===== src/rtl/spi_register_subunit.sv =====
// SPI register-file peripheral: command, address, then auto-incrementing data bytes, SPI inputs oversampled in clk.
// Optional feature macro SPI_SUBUNIT_ID_EN: address 0 reads DEVICE_ID and ignores SPI writes.
module spi_register_subunit #(
  parameter int unsigned ADDR_WIDTH = 4,
  parameter logic [7:0]  CMD_WRITE  = 8'h0A,
  parameter logic [7:0]  CMD_READ   = 8'h0B,
  parameter logic [7:0]  DEVICE_ID  = 8'hAD
) (
  input  logic                  clk,
  input  logic                  rst,
  input  logic                  SPI_SCLK,
  input  logic                  SPI_MOSI,
  input  logic                  SPI_CS,
  output logic                  SPI_MISO,
  input  logic [ADDR_WIDTH-1:0] reg_addr,
  output logic [7:0]            reg_rdata,
  output logic                  wr_strobe,
  output logic [ADDR_WIDTH-1:0] wr_addr,
  output logic [7:0]            wr_data,
  output logic                  busy,
  output logic                  xfer_done
);

  localparam int unsigned NREGS = 2 ** ADDR_WIDTH;
  localparam logic [ADDR_WIDTH-1:0] PTR_ONE = {{(ADDR_WIDTH-1){1'b0}}, 1'b1};
`ifdef SPI_SUBUNIT_ID_EN
  localparam bit ID_EN = 1'b1;
`else
  localparam bit ID_EN = 1'b0;
`endif

  typedef enum logic [2:0] {ST_IDLE, ST_CMD, ST_ADDR, ST_WDATA, ST_RDATA, ST_IGNORE} state_t;

  state_t                  state_r;
  logic [2:0]              sclk_sync_r;
  logic [2:0]              cs_sync_r;
  logic [1:0]              mosi_sync_r;
  logic [2:0]              bit_cnt_r;
  logic [7:0]              rx_r;
  logic [7:0]              tx_r;
  logic                    write_r;
  logic [ADDR_WIDTH-1:0]   ptr_r;
  logic [7:0]              regs_r [NREGS];
  logic                    miso_r;
  logic [7:0]              reg_rdata_r;
  logic                    wr_strobe_r;
  logic [ADDR_WIDTH-1:0]   wr_addr_r;
  logic [7:0]              wr_data_r;
  logic                    busy_r;
  logic                    xfer_done_r;

  logic                    sclk_rise_s;
  logic                    sclk_fall_s;
  logic                    cs_rise_s;
  logic                    cs_fall_s;
  logic                    byte_done_s;
  logic [7:0]              rx_next_s;

  // Register-file view with the optional fixed ID at address 0.
  function automatic logic [7:0] read_reg(input logic [ADDR_WIDTH-1:0] a);
    if (ID_EN && (a == '0)) begin
      return DEVICE_ID;
    end else begin
      return regs_r[a];
    end
  endfunction

  // Edge detects on the synchronized pins and the byte-complete condition.
  always_comb begin
    sclk_rise_s = sclk_sync_r[1] & ~sclk_sync_r[2];
    sclk_fall_s = ~sclk_sync_r[1] & sclk_sync_r[2];
    cs_rise_s   = cs_sync_r[1] & ~cs_sync_r[2];
    cs_fall_s   = ~cs_sync_r[1] & cs_sync_r[2];
    rx_next_s   = {rx_r[6:0], mosi_sync_r[1]};
    byte_done_s = sclk_rise_s && (bit_cnt_r == 3'd7);
  end

  // Input synchronizers; CS resets to deselected.
  always_ff @(posedge clk or negedge rst) begin
    if (!rst) begin
      sclk_sync_r <= 3'b000;
      cs_sync_r   <= 3'b111;
      mosi_sync_r <= 2'b00;
    end else begin
      sclk_sync_r <= {sclk_sync_r[1:0], SPI_SCLK};
      cs_sync_r   <= {cs_sync_r[1:0], SPI_CS};
      mosi_sync_r <= {mosi_sync_r[0], SPI_MOSI};
    end
  end

  // Protocol FSM, bit engine, register file and write-commit outputs.
  always_ff @(posedge clk or negedge rst) begin
    if (!rst) begin
      state_r     <= ST_IDLE;
      bit_cnt_r   <= 3'd0;
      rx_r        <= 8'h00;
      tx_r        <= 8'h00;
      write_r     <= 1'b0;
      ptr_r       <= '0;
      miso_r      <= 1'b0;
      reg_rdata_r <= 8'h00;
      wr_strobe_r <= 1'b0;
      wr_addr_r   <= '0;
      wr_data_r   <= 8'h00;
      busy_r      <= 1'b0;
      xfer_done_r <= 1'b0;
      for (int i = 0; i < NREGS; i++) begin
        regs_r[i] <= 8'h00;
      end
    end else begin
      wr_strobe_r <= 1'b0;
      xfer_done_r <= 1'b0;
      busy_r      <= ~cs_sync_r[1];
      reg_rdata_r <= read_reg(reg_addr);
      if ((state_r != ST_IDLE) && cs_rise_s) begin
        // Deselect aborts whatever partial byte is in flight.
        state_r     <= ST_IDLE;
        xfer_done_r <= 1'b1;
        miso_r      <= 1'b0;
      end else begin
        case (state_r)
          ST_IDLE: begin
            if (cs_fall_s) begin
              state_r   <= ST_CMD;
              bit_cnt_r <= 3'd0;
              rx_r      <= 8'h00;
              tx_r      <= 8'h00;
              miso_r    <= 1'b0;
            end
          end
          default: begin
            if (sclk_rise_s) begin
              rx_r      <= rx_next_s;
              bit_cnt_r <= bit_cnt_r + 3'd1;
              if (byte_done_s) begin
                case (state_r)
                  ST_CMD: begin
                    if (rx_next_s == CMD_WRITE) begin
                      state_r <= ST_ADDR;
                      write_r <= 1'b1;
                    end else if (rx_next_s == CMD_READ) begin
                      state_r <= ST_ADDR;
                      write_r <= 1'b0;
                    end else begin
                      state_r <= ST_IGNORE;
                    end
                  end
                  ST_ADDR: begin
                    if (write_r) begin
                      state_r <= ST_WDATA;
                      ptr_r   <= rx_next_s[ADDR_WIDTH-1:0];
                    end else begin
                      state_r <= ST_RDATA;
                      tx_r    <= read_reg(rx_next_s[ADDR_WIDTH-1:0]);
                      ptr_r   <= rx_next_s[ADDR_WIDTH-1:0] + PTR_ONE;
                    end
                  end
                  ST_WDATA: begin
                    if (!(ID_EN && (ptr_r == '0))) begin
                      regs_r[ptr_r] <= rx_next_s;
                      wr_strobe_r   <= 1'b1;
                      wr_addr_r     <= ptr_r;
                      wr_data_r     <= rx_next_s;
                    end
                    ptr_r <= ptr_r + PTR_ONE;
                  end
                  ST_RDATA: begin
                    tx_r  <= read_reg(ptr_r);
                    ptr_r <= ptr_r + PTR_ONE;
                  end
                  default: begin
                    state_r <= ST_IGNORE;
                  end
                endcase
              end
            end else if (sclk_fall_s) begin
              miso_r <= (state_r == ST_IGNORE) ? 1'b0 : tx_r[7];
              tx_r   <= {tx_r[6:0], 1'b0};
            end
          end
        endcase
      end
    end
  end

  assign SPI_MISO  = miso_r;
  assign reg_rdata = reg_rdata_r;
  assign wr_strobe = wr_strobe_r;
  assign wr_addr   = wr_addr_r;
  assign wr_data   = wr_data_r;
  assign busy      = busy_r;
  assign xfer_done = xfer_done_r;

endmodule

===== config.mk =====
export PLATFORM = ihp-sg13g2
export DESIGN_NAME = spi_register_subunit
export DESIGN_NICKNAME = d
export VERILOG_FILES = /design/src/rtl/spi_register_subunit.sv
export SDC_FILE = /design/constraint.sdc
export NUM_CORES = 1
export LEC_CHECK = 0
export BUFFER_PORTS_ARGS = -buffer_cell sg13g2_buf_1
export CORE_UTILIZATION = 59
export DETAILED_ROUTE_END_ITERATION = 12
export PLACE_DENSITY = 0.79
export RECOVER_POWER = 25
export SLEW_MARGIN = 20
export SYNTH_ARGS = -nofsm -noshare
export SYNTH_HDL_FRONTEND = slang
export SYNTH_SLANG_ARGS = --single-unit

===== constraint.sdc =====
create_clock -name clk -period 1.6 [get_ports clk]
set_input_delay 0.24 -clock clk [delete_from_list [all_inputs] [get_ports clk]]
set_output_delay 0.24 -clock clk [all_outputs]
set_load 0.05 [all_outputs]

# Yosys cells after proc, flatten, opt, wreduce, memory -nomap -nowiden

Cells that the tools add are included.

Register bits: 186
Logic and storage cells: 136
Output and inout bits: 24
Input bits: 9

Add/subtract/negate cells: 3
Eq/ne operators: 15
Muxes and demuxes: 49
$lt $le $gt $ge: 4
Reduce and logical (&&, ||, !) cells: 20
Bitwise logic cells: 13

Operators by type and width:

| kind                                                                         | count |
|---|---|
| 128-bit bitwise mux                                                          | 1 |
| 8-bit 2-to-1 mux                                                             | 13 |
| 8-bit binary-select mux with 4-bit select                                    | 3 |
| 3-bit 2-to-1 mux                                                             | 11 |
| 8-bit demux with 4-bit select                                                | 1 |
| 8-bit by 4-bit == test with 1-bit output, second input constant              | 2 |
| 8-bit case mux with 2 select lines                                           | 1 |
| 5-bit >= comparator, second input constant                                   | 3 |
| 4-bit NOT with 5-bit output                                                  | 3 |
| 3-bit nonzero test                                                           | 5 |
| 1-bit 2-to-1 mux                                                             | 14 |
| 7-bit 2-to-1 mux                                                             | 2 |
| 6-bit AND reduction                                                          | 2 |
| 5-bit AND reduction                                                          | 2 |
| 3-bit == test, second input constant                                         | 3 |
| 3-bit by 1-bit inequality test with 1-bit output, second input constant      | 3 |
| 3-bit case mux with 3 select lines                                           | 1 |
| 4-bit by 1-bit adder with 4-bit output, second input constant                | 2 |
| 4-bit case mux with 2 select lines                                           | 1 |
| 3-bit by 2-bit == test with 1-bit output, second input constant              | 2 |
| 1-bit NOT                                                                    | 6 |
| 3-bit AND reduction                                                          | 2 |
| 2-bit nonzero test                                                           | 3 |
| 5-bit by 1-bit less-than comparator with 1-bit output, second input constant | 1 |
| other kinds (12)                                                             | 17 |

# Logic depth before layout (Yosys ltp)

Gate-level depths: netlist of the first run.

Depth after elaboration: 9
Mapped depth: 10
Mapped depth without buffers: 6

# Least setup slack after synthesis of the first run

OpenSTA, ideal clock, no wires.

Path kind: flip-flop to flip-flop
Start: reg bit_cnt_r[0]
End: reg regs_r[83] (netlist bit)
Buffers on the path: 2
Period minus slack after synthesis: 1,361 ps
Data required time: 1,478 ps
Stages on the path, launching flop included: 9
Setup time: 122 ps
Setup slack: 239 ps
Arrival: 1,239 ps
Cells stage by stage: dfrbpq_1 nand3_1 nor2_2 nand4_1 buf_4 nand3b_1 nor2_2 buf_8 mux2_1

Cells in the longest elaborated chain, start to end: 3

Ends and longest elaborated chain:

| element                        | line | RTL |
|---|---|---|
| start: declaration             | 38   | `logic [2:0] bit_cnt_r;` |
| start signal: assignment       | 134  | `bit_cnt_r <= bit_cnt_r + 3'd1;` |
| 3-bit == test                  | 75   | `byte_done_s = sclk_rise_s && (bit_cnt_r == 3'd7);` |
| 1-bit logical AND              | 75   |  |
| 5-bit AND reduction (no line)  | n/a  |  |
| end signal: indexed assignment | 160  | `regs_r[ptr_r] <= rx_next_s;` |
| end: declaration               | 43   | `logic [7:0] regs_r [NREGS];` |

Every way passes these cells.
A chain may end at the register's enable or synchronous reset.

# Final worst setup path of the first run

Start: reg bit_cnt_r[1]
End: reg regs_r[110] (netlist bit)

The elaborated chain is that of the path after synthesis.

==> results of run 1 <==
-- per-layer routing --
metal,global-route usage [%],vias up
Metal3,18.5,358
Metal1,-,3541
Metal4,0.701,10
Metal5,0,-
Metal2,29.6,3762
-- final cells by class --
class	count	area share (%)
multi-input cells	484	41.0
inverters	15	0.382
clock inverters	6	0.153
clock buffers	49	7.03
flip-flops and latches	186	42.6
repair buffers	207	8.82
-- placed cells by master (no fill, tap or decap), types with 4 or more instances in the layout --
| cell type | netlist | final |
|---|---|---|
| dfrbpq_1 | 186 | 186 |
| o21ai_1 | 17 | 17 |
| buf_8 | 4 | 47 |
| nor2b_1 | 14 | 13 |
| buf_2 | 23 | 35 |
| a21oi_1 | 25 | 25 |
| nand2_1 | 32 | 32 |
| nand4_1 | 13 | 13 |
| and2_1 | 5 | 5 |
| inv_1 | 15 | 21 |
| nor2_1 | 18 | 18 |
| buf_16 | 0 | 16 |
| nor2_2 | 5 | 5 |
| nor3_1 | 10 | 8 |
| a22oi_1 | 31 | 31 |
| nand3_1 | 24 | 24 |
| mux4_1 | 100 | 100 |
| a221oi_1 | 4 | 4 |
| buf_1 | 57 | 146 |
| buf_4 | 6 | 9 |
| mux2_1 | 148 | 148 |
| nand2b_1 | 15 | 15 |
-- sequential cells by signal, indices dropped and copies added, names as in the netlist --
signal	cells
regs_r	128
reg_rdata	8
tx_r	8
wr_data	8
rx_r	7
ptr_r	4
wr_addr	4
bit_cnt_r	3
cs_sync_r	3
sclk_sync_r	3
state_r	3
mosi_sync_r	2
SPI_MISO	1
busy	1
wr_strobe	1
write_r	1
xfer_done	1
-- kinds of logic (layout without fill, tap and decap cells) --
| group | count (synthesis) | after routing |
|---|---|---|
| flip-flops | 186 | 186 |
| AO/OA/AOI/OAI | 79 | 79 |
| buffers and inverters | 105 | 277 |
| multiplexers | 248 | 248 |
| XOR/XNOR | 3 | 3 |
| AND/OR/NAND/NOR | 154 | 154 |
-- worst register-to-register path: stages, from the launching register on --
cell,delay [ns]
dfrbpq_1,0.22
nand3_1,0.16
nor2_2,0.11
nand4_1,0.14
buf_2,0.16
or3_1,0.20
nor2_1,0.15
buf_4,0.18
mux2_1,0.17
-- where the power goes --
group | switching [mW] | internal [mW] | total (mW)
clock | 1.47 | 2.98 | 4.45
combinational | 0.948 | 0.822 | 1.77
sequential | 0.157 | 6.56 | 6.72
-- what timing repair did --
action	CTS	global route
setup buffers	0	1
endpoints found under the hold margin	3	0
hold buffers	3	0
gates resized for setup	9	24
endpoints found under the setup margin	53	122
pin swaps	0	3
-- final timing paths --
check                          startpoint             end  depth (start not counted)
min in group asynchronous             rst      regs_r[89]                          2
max                          bit_cnt_r[1]     regs_r[110]                          8
max reg2reg                  bit_cnt_r[1]     regs_r[110]                          8
min                        mosi_sync_r[0]  mosi_sync_r[1]                          0
max in group asynchronous             rst       xfer_done                          4
min reg2reg                mosi_sync_r[0]  mosi_sync_r[1]                          0
==> metrics.txt, run 1 <==
synth warn 1; Worst IR Drop VDD 12,300 uV; Data required, critical path 1.86 ns; first-pass GRT wire length 60,900 um; Min-Delay Path Class flop to flop; # rows 46; status finished, violations left; number of global-route vias before repair 7,818; Routed Metal3 length 17,900 um; syn nets 784; post-synthesis compound-gate area fraction 4.28%; multi-input logic area 0.00877 mm2; cell family with the largest share of critical-path delay simple AND/OR/NAND/NOR gates; port bufs 32; CTS Sinks 186; initial antenna violation count 0; failing checks max-fanout violations; Slew Viols, Final 0; final WL 40,300 um; CP max stage delay 0.22 ns; DR pass1 iterations 5; layout filler cell count 1,241; CP arrival 1.85 ns; final setup fails 0; post-route setup TNS 0 ns; fin area 0.0214 mm2; via count 7,671; DR top layer Metal5; diode count 0; Slew headroom 82.0%; power per cell area 605 mW/mm2; Fin Clk Skew 0.0129 ns; CP bufs+invs 2; Synth area leaders dfrbpq_1, mux4_1, mux2_1, buf_1, a22oi_1; worst-path cell chain nand3_1, nor2_2, nand4_1, buf_2, or3_1, nor2_1, buf_4, mux2_1; Max Freq 625 MHz; Setup WS post-layout 0.000574 ns; antenna-violating nets left 0; H-tree Lvls 5; Clock transition at path regs 0.03 ns; synth cell count leaders dfrbpq_1, mux2_1, mux4_1; post-layout util 69.3%; CTS tree built; CP max stage cell dfrbpq_1; Simple-Gate Fraction of Synth Area 7.43%; Final Total Pwr 12.9 mW; DRC errors left 0; Worst Setup Start Kind flop; Starting Density 60.7%; max-fanout violation count 1; XOR/XNOR Fraction of Synth Area 0.233%; Slew @ Worst Pin 0.450 ns; min Tclk post-route 1.60 ns; HPWL Detailed 29,100 um; tapcell count 0; Metal4 wire length 2680 um; multiplexer share of the synthesized area 34.7%; Die Span Y 213 um; Worst-Skew Late Latency 0.38 ns; setup repair after global routing missed its margin yes; Placer Congestion 0.516; leakage power 760 nW; WL Metal2 19,700 um; CTS Buf Count 49; max cap viols 0; Hold WS 0.196 ns; area leader, netlist dfrbpq_1; CTS Root Buffer Type buf_8; top_reg_cell synth dfrbpq_1; Final Non-Filler Cells 947; largest net degree at the start of global routing 17; most frequent cell after synthesis dfrbpq_1; Hold Vio Cnt, Final 0; Area Overhead vs Synth 14.2%; vias per cell 8.10; Critical Path Sink Type flop; Synth cell types 31; share of cells above drive strength 1 12.5%; FF-to-FF setup slack 0.0006 ns; Iter 0 DRT Violations 673; FF/Latch Area 0.00911 mm2; Placed Cells 888; dpl ws -0.0735 ns; Core Box Area 0.0309 mm2; Synth Cell Area 0.0187 mm2; Setup CP Type flop to flop; Tcrit/Tclk final 100%; Overflow after GRT 0; Post-Syn Instances 775; Synth Register Bits 186; die width 213 um; clock tree buffer depth 3; Crit Path Max Fanout 8; I/O Pins 33; GRT Overall Usage 11.9%; sequential element share of the synthesized area 48.7%; Placed Area 0.0197 mm2; die area 0.0454 mm2; nets 952; Mean Syn Cell Area 24.2 um2; wire per inst 42.6 um; largest family of logic cells by synthesized area multiplexers; Yosys top cell area share 48.7%
(Power assumes the default switching activity.)
==> inputs of run 2 (changes only) <==
--- a/config.mk
+++ b/config.mk
@@ -5,11 +5,13 @@
 export SDC_FILE = /design/constraint.sdc
 export NUM_CORES = 1
 export LEC_CHECK = 0
+export ABC_AREA = 1
 export BUFFER_PORTS_ARGS = -buffer_cell sg13g2_buf_1
 export CORE_UTILIZATION = 59
 export DETAILED_ROUTE_END_ITERATION = 12
-export PLACE_DENSITY = 0.79
+export PLACE_DENSITY_LB_ADDON = 0.25
 export RECOVER_POWER = 25
+export SKIP_CTS_REPAIR_TIMING = 1
 export SLEW_MARGIN = 20
 export SYNTH_ARGS = -nofsm -noshare
 export SYNTH_HDL_FRONTEND = slang
==> metrics.txt, run 2 <==
status finished, violations left; failing checks max-fanout violations; Worst IR Drop VDD 61,100 uV (+400%); DRC errors left 0 (unchanged); top_reg_cell synth dfrbpq_1; H-tree Lvls 5 (unchanged); Starting Density 60.2% (-0.43 points); post-route setup TNS 0 ns (unchanged); synth warn 1 (unchanged); Sw Ratio 24.9% (+5.0 points); max-fanout violation count 1 (unchanged); RR Endpoint regs_r[39]; Psw 3.49 mW (+35%); Crit Path Max Fanout 8 (unchanged); area leader, netlist dfrbpq_1; wire per inst 28.3 um (-33%); HPWL Detailed 38,400 um (+32%); max cap viols 0 (unchanged); CTS Buf Count 49 (unchanged); GRT Overall Usage 13.7% (+1.8 points); Synth cell types 28 (-9.7%); fin area 0.0231 mm2 (+7.9%); initial antenna violation count 0 (unchanged); nets 1,769 (+86%); critical path depth 14 (+6); CTS Sinks 186 (unchanged); Slew Viols, Final 0 (unchanged); Synth Cell Area 0.0201 mm2 (+7.2%); leakage power 767 nW (+0.91%); # rows 48 (+4.3%); Mean Syn Cell Area 13.1 um2 (-46%); Hold WS 0.193 ns (-0.00233 ns); antenna-violating nets left 0 (unchanged); min Tclk post-route 1.54 ns (-0.0595 ns); Flop pwr share 48.6% (-3.3 points); Worst Setup Start Kind flop; share of cells above drive strength 1 8.90% (-3.6 points); I/O Pins 33 (unchanged); via count 11,651 (+52%); FF-to-FF setup slack 0.06 ns (+0.06 ns); FF/Latch Area 0.00912 mm2 (about the same); clock share of power 32.0% (-2.4 points); layout filler cell count 1,664 (+34%); Synth Register Bits 186 (unchanged); cell mode on critical path nand2_2; power per cell area 606 mW/mm2 (+0.21%); worst r2r path cells 14 (+6); most frequent cell after synthesis nand2_1; Fin Clk Skew 0.0118 ns (-0.00101 ns); post-layout util 69.2% (about the same); largest net degree at the start of global routing 17 (unchanged); final WL 50,000 um (+24%); commonest cells after routing, fill and taps aside nand2_1, o21ai_1, buf_1, dfrbpq_1, nand3_1; Slew headroom 87.4% (+5.3 points); Tcrit/Tclk final 96.2% (-3.7 points); Most flops, register regs_r; Worst-Skew Late Latency 0.38 ns (about the same); Iter 0 DRT Violations 1,099 (+63%); CTS Root Buffer Type buf_8; cell family with the largest share of critical-path delay simple AND/OR/NAND/NOR gates; Slew @ Worst Pin 0.317 ns (-0.133 ns); most common cell after layout, fill and taps aside nand2_1; CTS tree built; CP max stage delay 0.20 ns (-0.02 ns); multi-input logic area 0.00940 mm2 (+7.2%); Critical Path Source state_r[1]; synth cell count leaders nand2_1, o21ai_1, dfrbpq_1; Yosys top cell area share 45.4% (-3.3 points); internal power 10.5 mW (+1.4%); Clock transition at path regs 0.03 ns (about the same); die width 220 um (+3.0%); Synth area leaders dfrbpq_1, nand2_1, o21ai_1, nand3_1, nor2_1; diode count 0 (unchanged); clock tree buffer depth 3 (unchanged); Reg2Reg Launch Point state_r[1]; final setup fails 0 (unchanged); CP max stage cell dfrbpq_2; number of global-route vias before repair 10,978 (+40%); Data required, critical path 1.84 ns (-0.02 ns); dpl ws 0.0144 ns (+0.0880 ns); Placer Congestion 0.539 (+4.5%); Area Overhead vs Synth 14.9%; syn nets 1,541 (+97%); Placed Area 0.0214 mm2 (+8.8%); number of flip-flops in the largest register 128 (unchanged); CP arrival 1.78 ns (-0.07 ns); Critical Path Sink Type flop; Setup CP Type flop to flop; Comb power frac 19.4% (+5.7 points); Min-Delay Path Class flop to flop; sequential element share of the synthesized area 45.4% (-3.3 points); Core Box Area 0.0334 mm2 (+8.0%); worst-path cell chain nor2_2, nand2_2, nand3_1, inv_2, nor2b_2, nand2_2, buf_4, inv_8, nand2_2, nor2_2, buf_1, nand2_2, buf_2, o21ai_1; Setup WS post-layout 0.0601 ns (+0.0595 ns); CP bufs+invs 5 (+3); first-pass GRT wire length 76,200 um (+25%); Post-Syn Instances 1,532 (+98%); end of the critical path regs_r[39]; die area 0.0482 mm2 (+6.0%); Overflow after GRT 0 (unchanged); tapcell count 0 (unchanged); vias per cell 6.60 (-18%); Hold Vio Cnt, Final 0 (unchanged); Die Span Y 220 um (+3.0%); port bufs 32 (unchanged); Max Freq 649 MHz (+3.9%); DR pass1 iterations 7 (+2)
==> run 2: cell count changes after synthesis, sizes merged, moves of 7 or more <==
cell    before  now
a21oi       25   96
buf         90  100
inv         15  119
mux2       148    2
mux4       100    0
nand2       32  445
nand2b      15   24
nand3       24  155
nand4       13    1
nor2        23  124
nor2b       14   21
o21ai       17  210
==> run 2: worst min-delay path by stage <==
stage,from,cells after the start,to
4_1_cts,SPI_SCLK,1,sclk_sync_r[0]
6_report,sclk_sync_r[0],0,sclk_sync_r[1]
3_5_place_dp,sclk_sync_r[0],0,sclk_sync_r[1]
3_3_place_gp,sclk_sync_r[0],0,sclk_sync_r[1]
2_1_floorplan,cs_sync_r[0],0,cs_sync_r[1]
5_1_grt,reg_addr[3],3,reg_rdata[3]
==> run 2: per-stage QoR <==
stage	instances	power, mW
floorplan	1532	8.28
global placement	1694	9.38
detailed placement	1695	9.42
CTS	1750	13.9
global route	1764	14.5
finish	1764	14.0
==> run 2: final cells by class <==
cell class,count,area share [%]
Clock inverter,6,0.141
Clock buffer,49,6.52
Inverter,119,2.89
Multi-Input combinational cell,1127,40.7
Sequential cell,186,39.5
Timing Repair Buffer,277,10.2
==> run 2: worst reg2reg max path, stage delays in order, from the launching register on <==
cell and delay (ns):
dfrbpq_2 0.20, nor2_2 0.10, nand2_2 0.06, nand3_1 0.08
inv_2 0.05, nor2b_2 0.07, nand2_2 0.08, buf_4 0.11
inv_8 0.03, nand2_2 0.05, nor2_2 0.16, buf_1 0.12
nand2_2 0.07, buf_2 0.14, o21ai_1 0.10
==> run 2: power groups by stage <==
stage / combinational [mW] / clock [mW] / sequential (mW)
6_report: 2.72 / 4.47 / 6.80
5_1_grt: 2.94 / 4.69 / 6.82
4_1_cts: 2.60 / 4.48 / 6.79
3_5_place_dp: 2.57 / 0 / 6.85
3_3_place_gp: 2.54 / 0 / 6.84
2_1_floorplan: 1.46 / 0 / 6.82
==> run 2: cells by family (layout without fill, tap and decap cells) <==
family	after synthesis	after routing	synth area share [%]
compound gates	334	334	15.4
buf+inv	219	451	7.98
simple gates	790	790	31.1
xor+xnor	1	1	0.0723
mux	2	2	0.181
flops	186	186	45.4
==> run 2: per-layer routing <==
metal | global-route usage [%] | part of all wire [%] | wire, um
Metal2 | 33.0 | 44 | 22200
Metal4 | 0.256 | 8.9 | 4450
Metal3 | 22.8 | 46 | 23200
Metal5 | 0 | 0.33 | 165
==> inputs of run 3 (changes only) <==
--- a/config.mk
+++ b/config.mk
@@ -7,7 +7,10 @@
 export LEC_CHECK = 0
 export ABC_AREA = 1
 export BUFFER_PORTS_ARGS = -buffer_cell sg13g2_buf_1
-export CORE_UTILIZATION = 59
+export CAP_MARGIN = 25
+export CELL_PAD_IN_SITES_DETAIL_PLACEMENT = 0
+export CELL_PAD_IN_SITES_GLOBAL_PLACEMENT = 2
+export CORE_UTILIZATION = 40
 export DETAILED_ROUTE_END_ITERATION = 12
 export PLACE_DENSITY_LB_ADDON = 0.25
 export RECOVER_POWER = 25
==> constraint.sdc (replaced) <==
create_clock -name clk -period 1.6 [get_ports clk]
set_input_delay 0.24 -clock clk [delete_from_list [all_inputs] [get_ports clk]]
set_output_delay 0.24 -clock clk [all_outputs]
set_load 0.01 [all_outputs]
==> metrics.txt, run 3 (synthesis gave the netlist of run 2 again) <==
die area 0.0671 mm2 (+39%); worst-path cell chain nor2_1, buf_4, buf_1, nand2_1, nand2_1, nor2_1, nor2_1, nor2_1, nand3_1, nand3_1, buf_4, a21oi_1; Min-Delay Path Depth 0 (unchanged); Core Box Area 0.0490 mm2 (+47%); CTS Buf Count 49 (unchanged); HPWL Detailed 45,100 um (+17%); status finished, violations left; # rows 58 (+21%); largest net degree at the start of global routing 17 (unchanged); Max Freq 672 MHz (+3.5%); post-layout util 47.5% (-22 points); Crit Path Max Fanout 8 (unchanged); Die Span Y 259 um (+18%); Placer Congestion 0.497 (-7.9%); min Tclk post-route 1.49 ns (-0.0523 ns); internal power 10.6 mW (+0.50%); Clock transition at path regs 0.03 ns (about the same); via count 11,396 (-2.2%); failing checks max-fanout violations; Comb power frac 20.4% (+1.0 points); CP max stage delay 0.24 ns (+0.04 ns); diode count 0 (unchanged); Overflow after GRT 0 (unchanged); Slew Viols, Final 0 (unchanged); power per cell area 612 mW/mm2 (+1.1%); layout filler cell count 3,076 (+85%); Fin Clk Skew 0.00740 ns (-0.00444 ns); dpl ws -0.0465 ns (-0.0610 ns); fin area 0.0233 mm2 (+0.94%); FF-to-FF setup slack 0.11 ns (+0.05 ns); wire per inst 32.8 um (+16%); Worst Setup Start Kind flop; DR pass1 iterations 5 (-2); Placed Area 0.0216 mm2 (+0.95%); clock share of power 32.0% (about the same); Most flops, register regs_r; critical hold path startpoint mosi_sync_r[0]; GRT Overall Usage 11.6% (-2.2 points); Slew headroom 83.8% (-3.6 points); RR Endpoint tx_r[3]; multi-input logic area 0.00940 mm2 (about the same); worst r2r path cells 12 (-2); vias per cell 6.41 (-3.0%); Data required, critical path 1.85 ns (about the same); final setup fails 0 (unchanged); number of global-route vias before repair 11,309 (+3.0%); Placed Cells 1,711 (+0.94%); Final Total Pwr 14.3 mW (+2.0%); Hold Vio Cnt, Final 0 (unchanged); CTS tree built; port bufs 32 (unchanged); leakage power 1690 nW (+120%); Psw 3.72 mW (+6.5%); FF/Latch Area 0.00912 mm2 (about the same); Worst IR Drop VDD 9530 uV (-84%); most common cell after layout, fill and taps aside nand2_1; final WL 58,400 um (+17%); die width 259 um (+18%); CTS Root Buffer Type buf_8; first-pass GRT wire length 86,000 um (+13%); Final Non-Filler Cells 1,778 (+0.79%); initial antenna violation count 0 (unchanged); DRC errors left 0 (unchanged); nets 1,783 (+0.79%); I/O Pins 33 (unchanged); commonest cells after routing, fill and taps aside nand2_1, o21ai_1, buf_1, dfrbpq_1, nand3_1; cell family with the largest share of critical-path delay simple AND/OR/NAND/NOR gates; Starting Density 41.0% (-19 points); Worst-Skew Late Latency 0.38 ns (about the same); Setup CP Type flop to flop; Area Overhead vs Synth 16.0%; Iter 0 DRT Violations 627 (-43%); H-tree Lvls 5 (unchanged); Tcrit/Tclk final 93.0% (-3.3 points); Slew @ Worst Pin 0.407 ns (+0.0906 ns); Setup WS post-layout 0.112 ns (+0.0523 ns); CP arrival 1.74 ns (-0.04 ns); tapcell count 0 (unchanged); Critical Path Sink Type flop; Reg2Reg Launch Point ptr_r[1]; max cap viols 0 (unchanged); clock tree buffer depth 3 (unchanged); CP bufs+invs 3 (-2); number of flip-flops in the largest register 128 (unchanged); CTS Sinks 186 (unchanged); CP max stage cell dfrbpq_2; cell mode on critical path nor2_1; antenna-violating nets left 0 (unchanged); Hold EP mosi_sync_r[1]; Min-Delay Path Class flop to flop; share of cells above drive strength 1 9.45% (+0.55 points); max-fanout violation count 1 (unchanged); Sw Ratio 26.0% (+1.1 points); Flop pwr share 47.6% (-1.0 points)
run 3: changes by cell type in the layout (fill, tap and decap cells not counted), sizes merged:
cell and delta:
buf +14
run 3: per-stage QoR:
stage	setup TNS, ns	hold slack [ns]
floorplan	0	0.184
global placement	-0.0972	0.185
detailed placement	-0.180	0.188
CTS	-0.632	-0.0931
global route	-0.0247	0.196
finish	0	0.196
run 3: per-layer routing:
metal / track usage, % / wire, um
Metal3: 20.3 / 28400
Metal4: 0.206 / 2690
Metal2: 26.3 / 27200
Metal5: 0 / 63
run 3: worst max-delay path by stage:
stage | from | to | slack (ns) | cells after the start
final | ptr_r[1] | tx_r[3] | 0.11 | 12
after global routing | sclk_sync_r[2] | regs_r[71] | -0.01 | 13
after CTS | bit_cnt_r[1] | regs_r[21] | -0.06 | 9
after detailed placement | bit_cnt_r[1] | regs_r[13] | -0.05 | 9
after global placement | ptr_r[3] | regs_r[12] | -0.02 | 7
after floorplan | state_r[0] | regs_r[40] | 0.26 | 15
run 3: worst reg2reg max path, stage delays in order (launching register included):
cell and delay (ns):
dfrbpq_2 0.24, nor2_1 0.16, buf_4 0.20, buf_1 0.16
nand2_1 0.10, nand2_1 0.05, nor2_1 0.04, nor2_1 0.07
nor2_1 0.05, nand3_1 0.04, nand3_1 0.08, buf_4 0.10
a21oi_1 0.07
run 3: layout make-up:
cell class | instances | share of cell area (%)
repair buffers | 291 | 11.0
clock inverters | 6 | 0.140
multi-input cells | 1127 | 40.3
flip-flops and latches | 186 | 39.1
inverters | 119 | 2.88
clock buffers | 49 | 6.45
run 3: power by group through the flow:
stage	combinational [mW]	clock (mW)	sequential, mW
finish	2.91	4.57	6.79
floorplan	1.46	0	6.77
detailed placement	2.85	0	6.84
global route	3.20	4.81	6.81
CTS	2.87	4.59	6.78
global placement	2.86	0	6.84
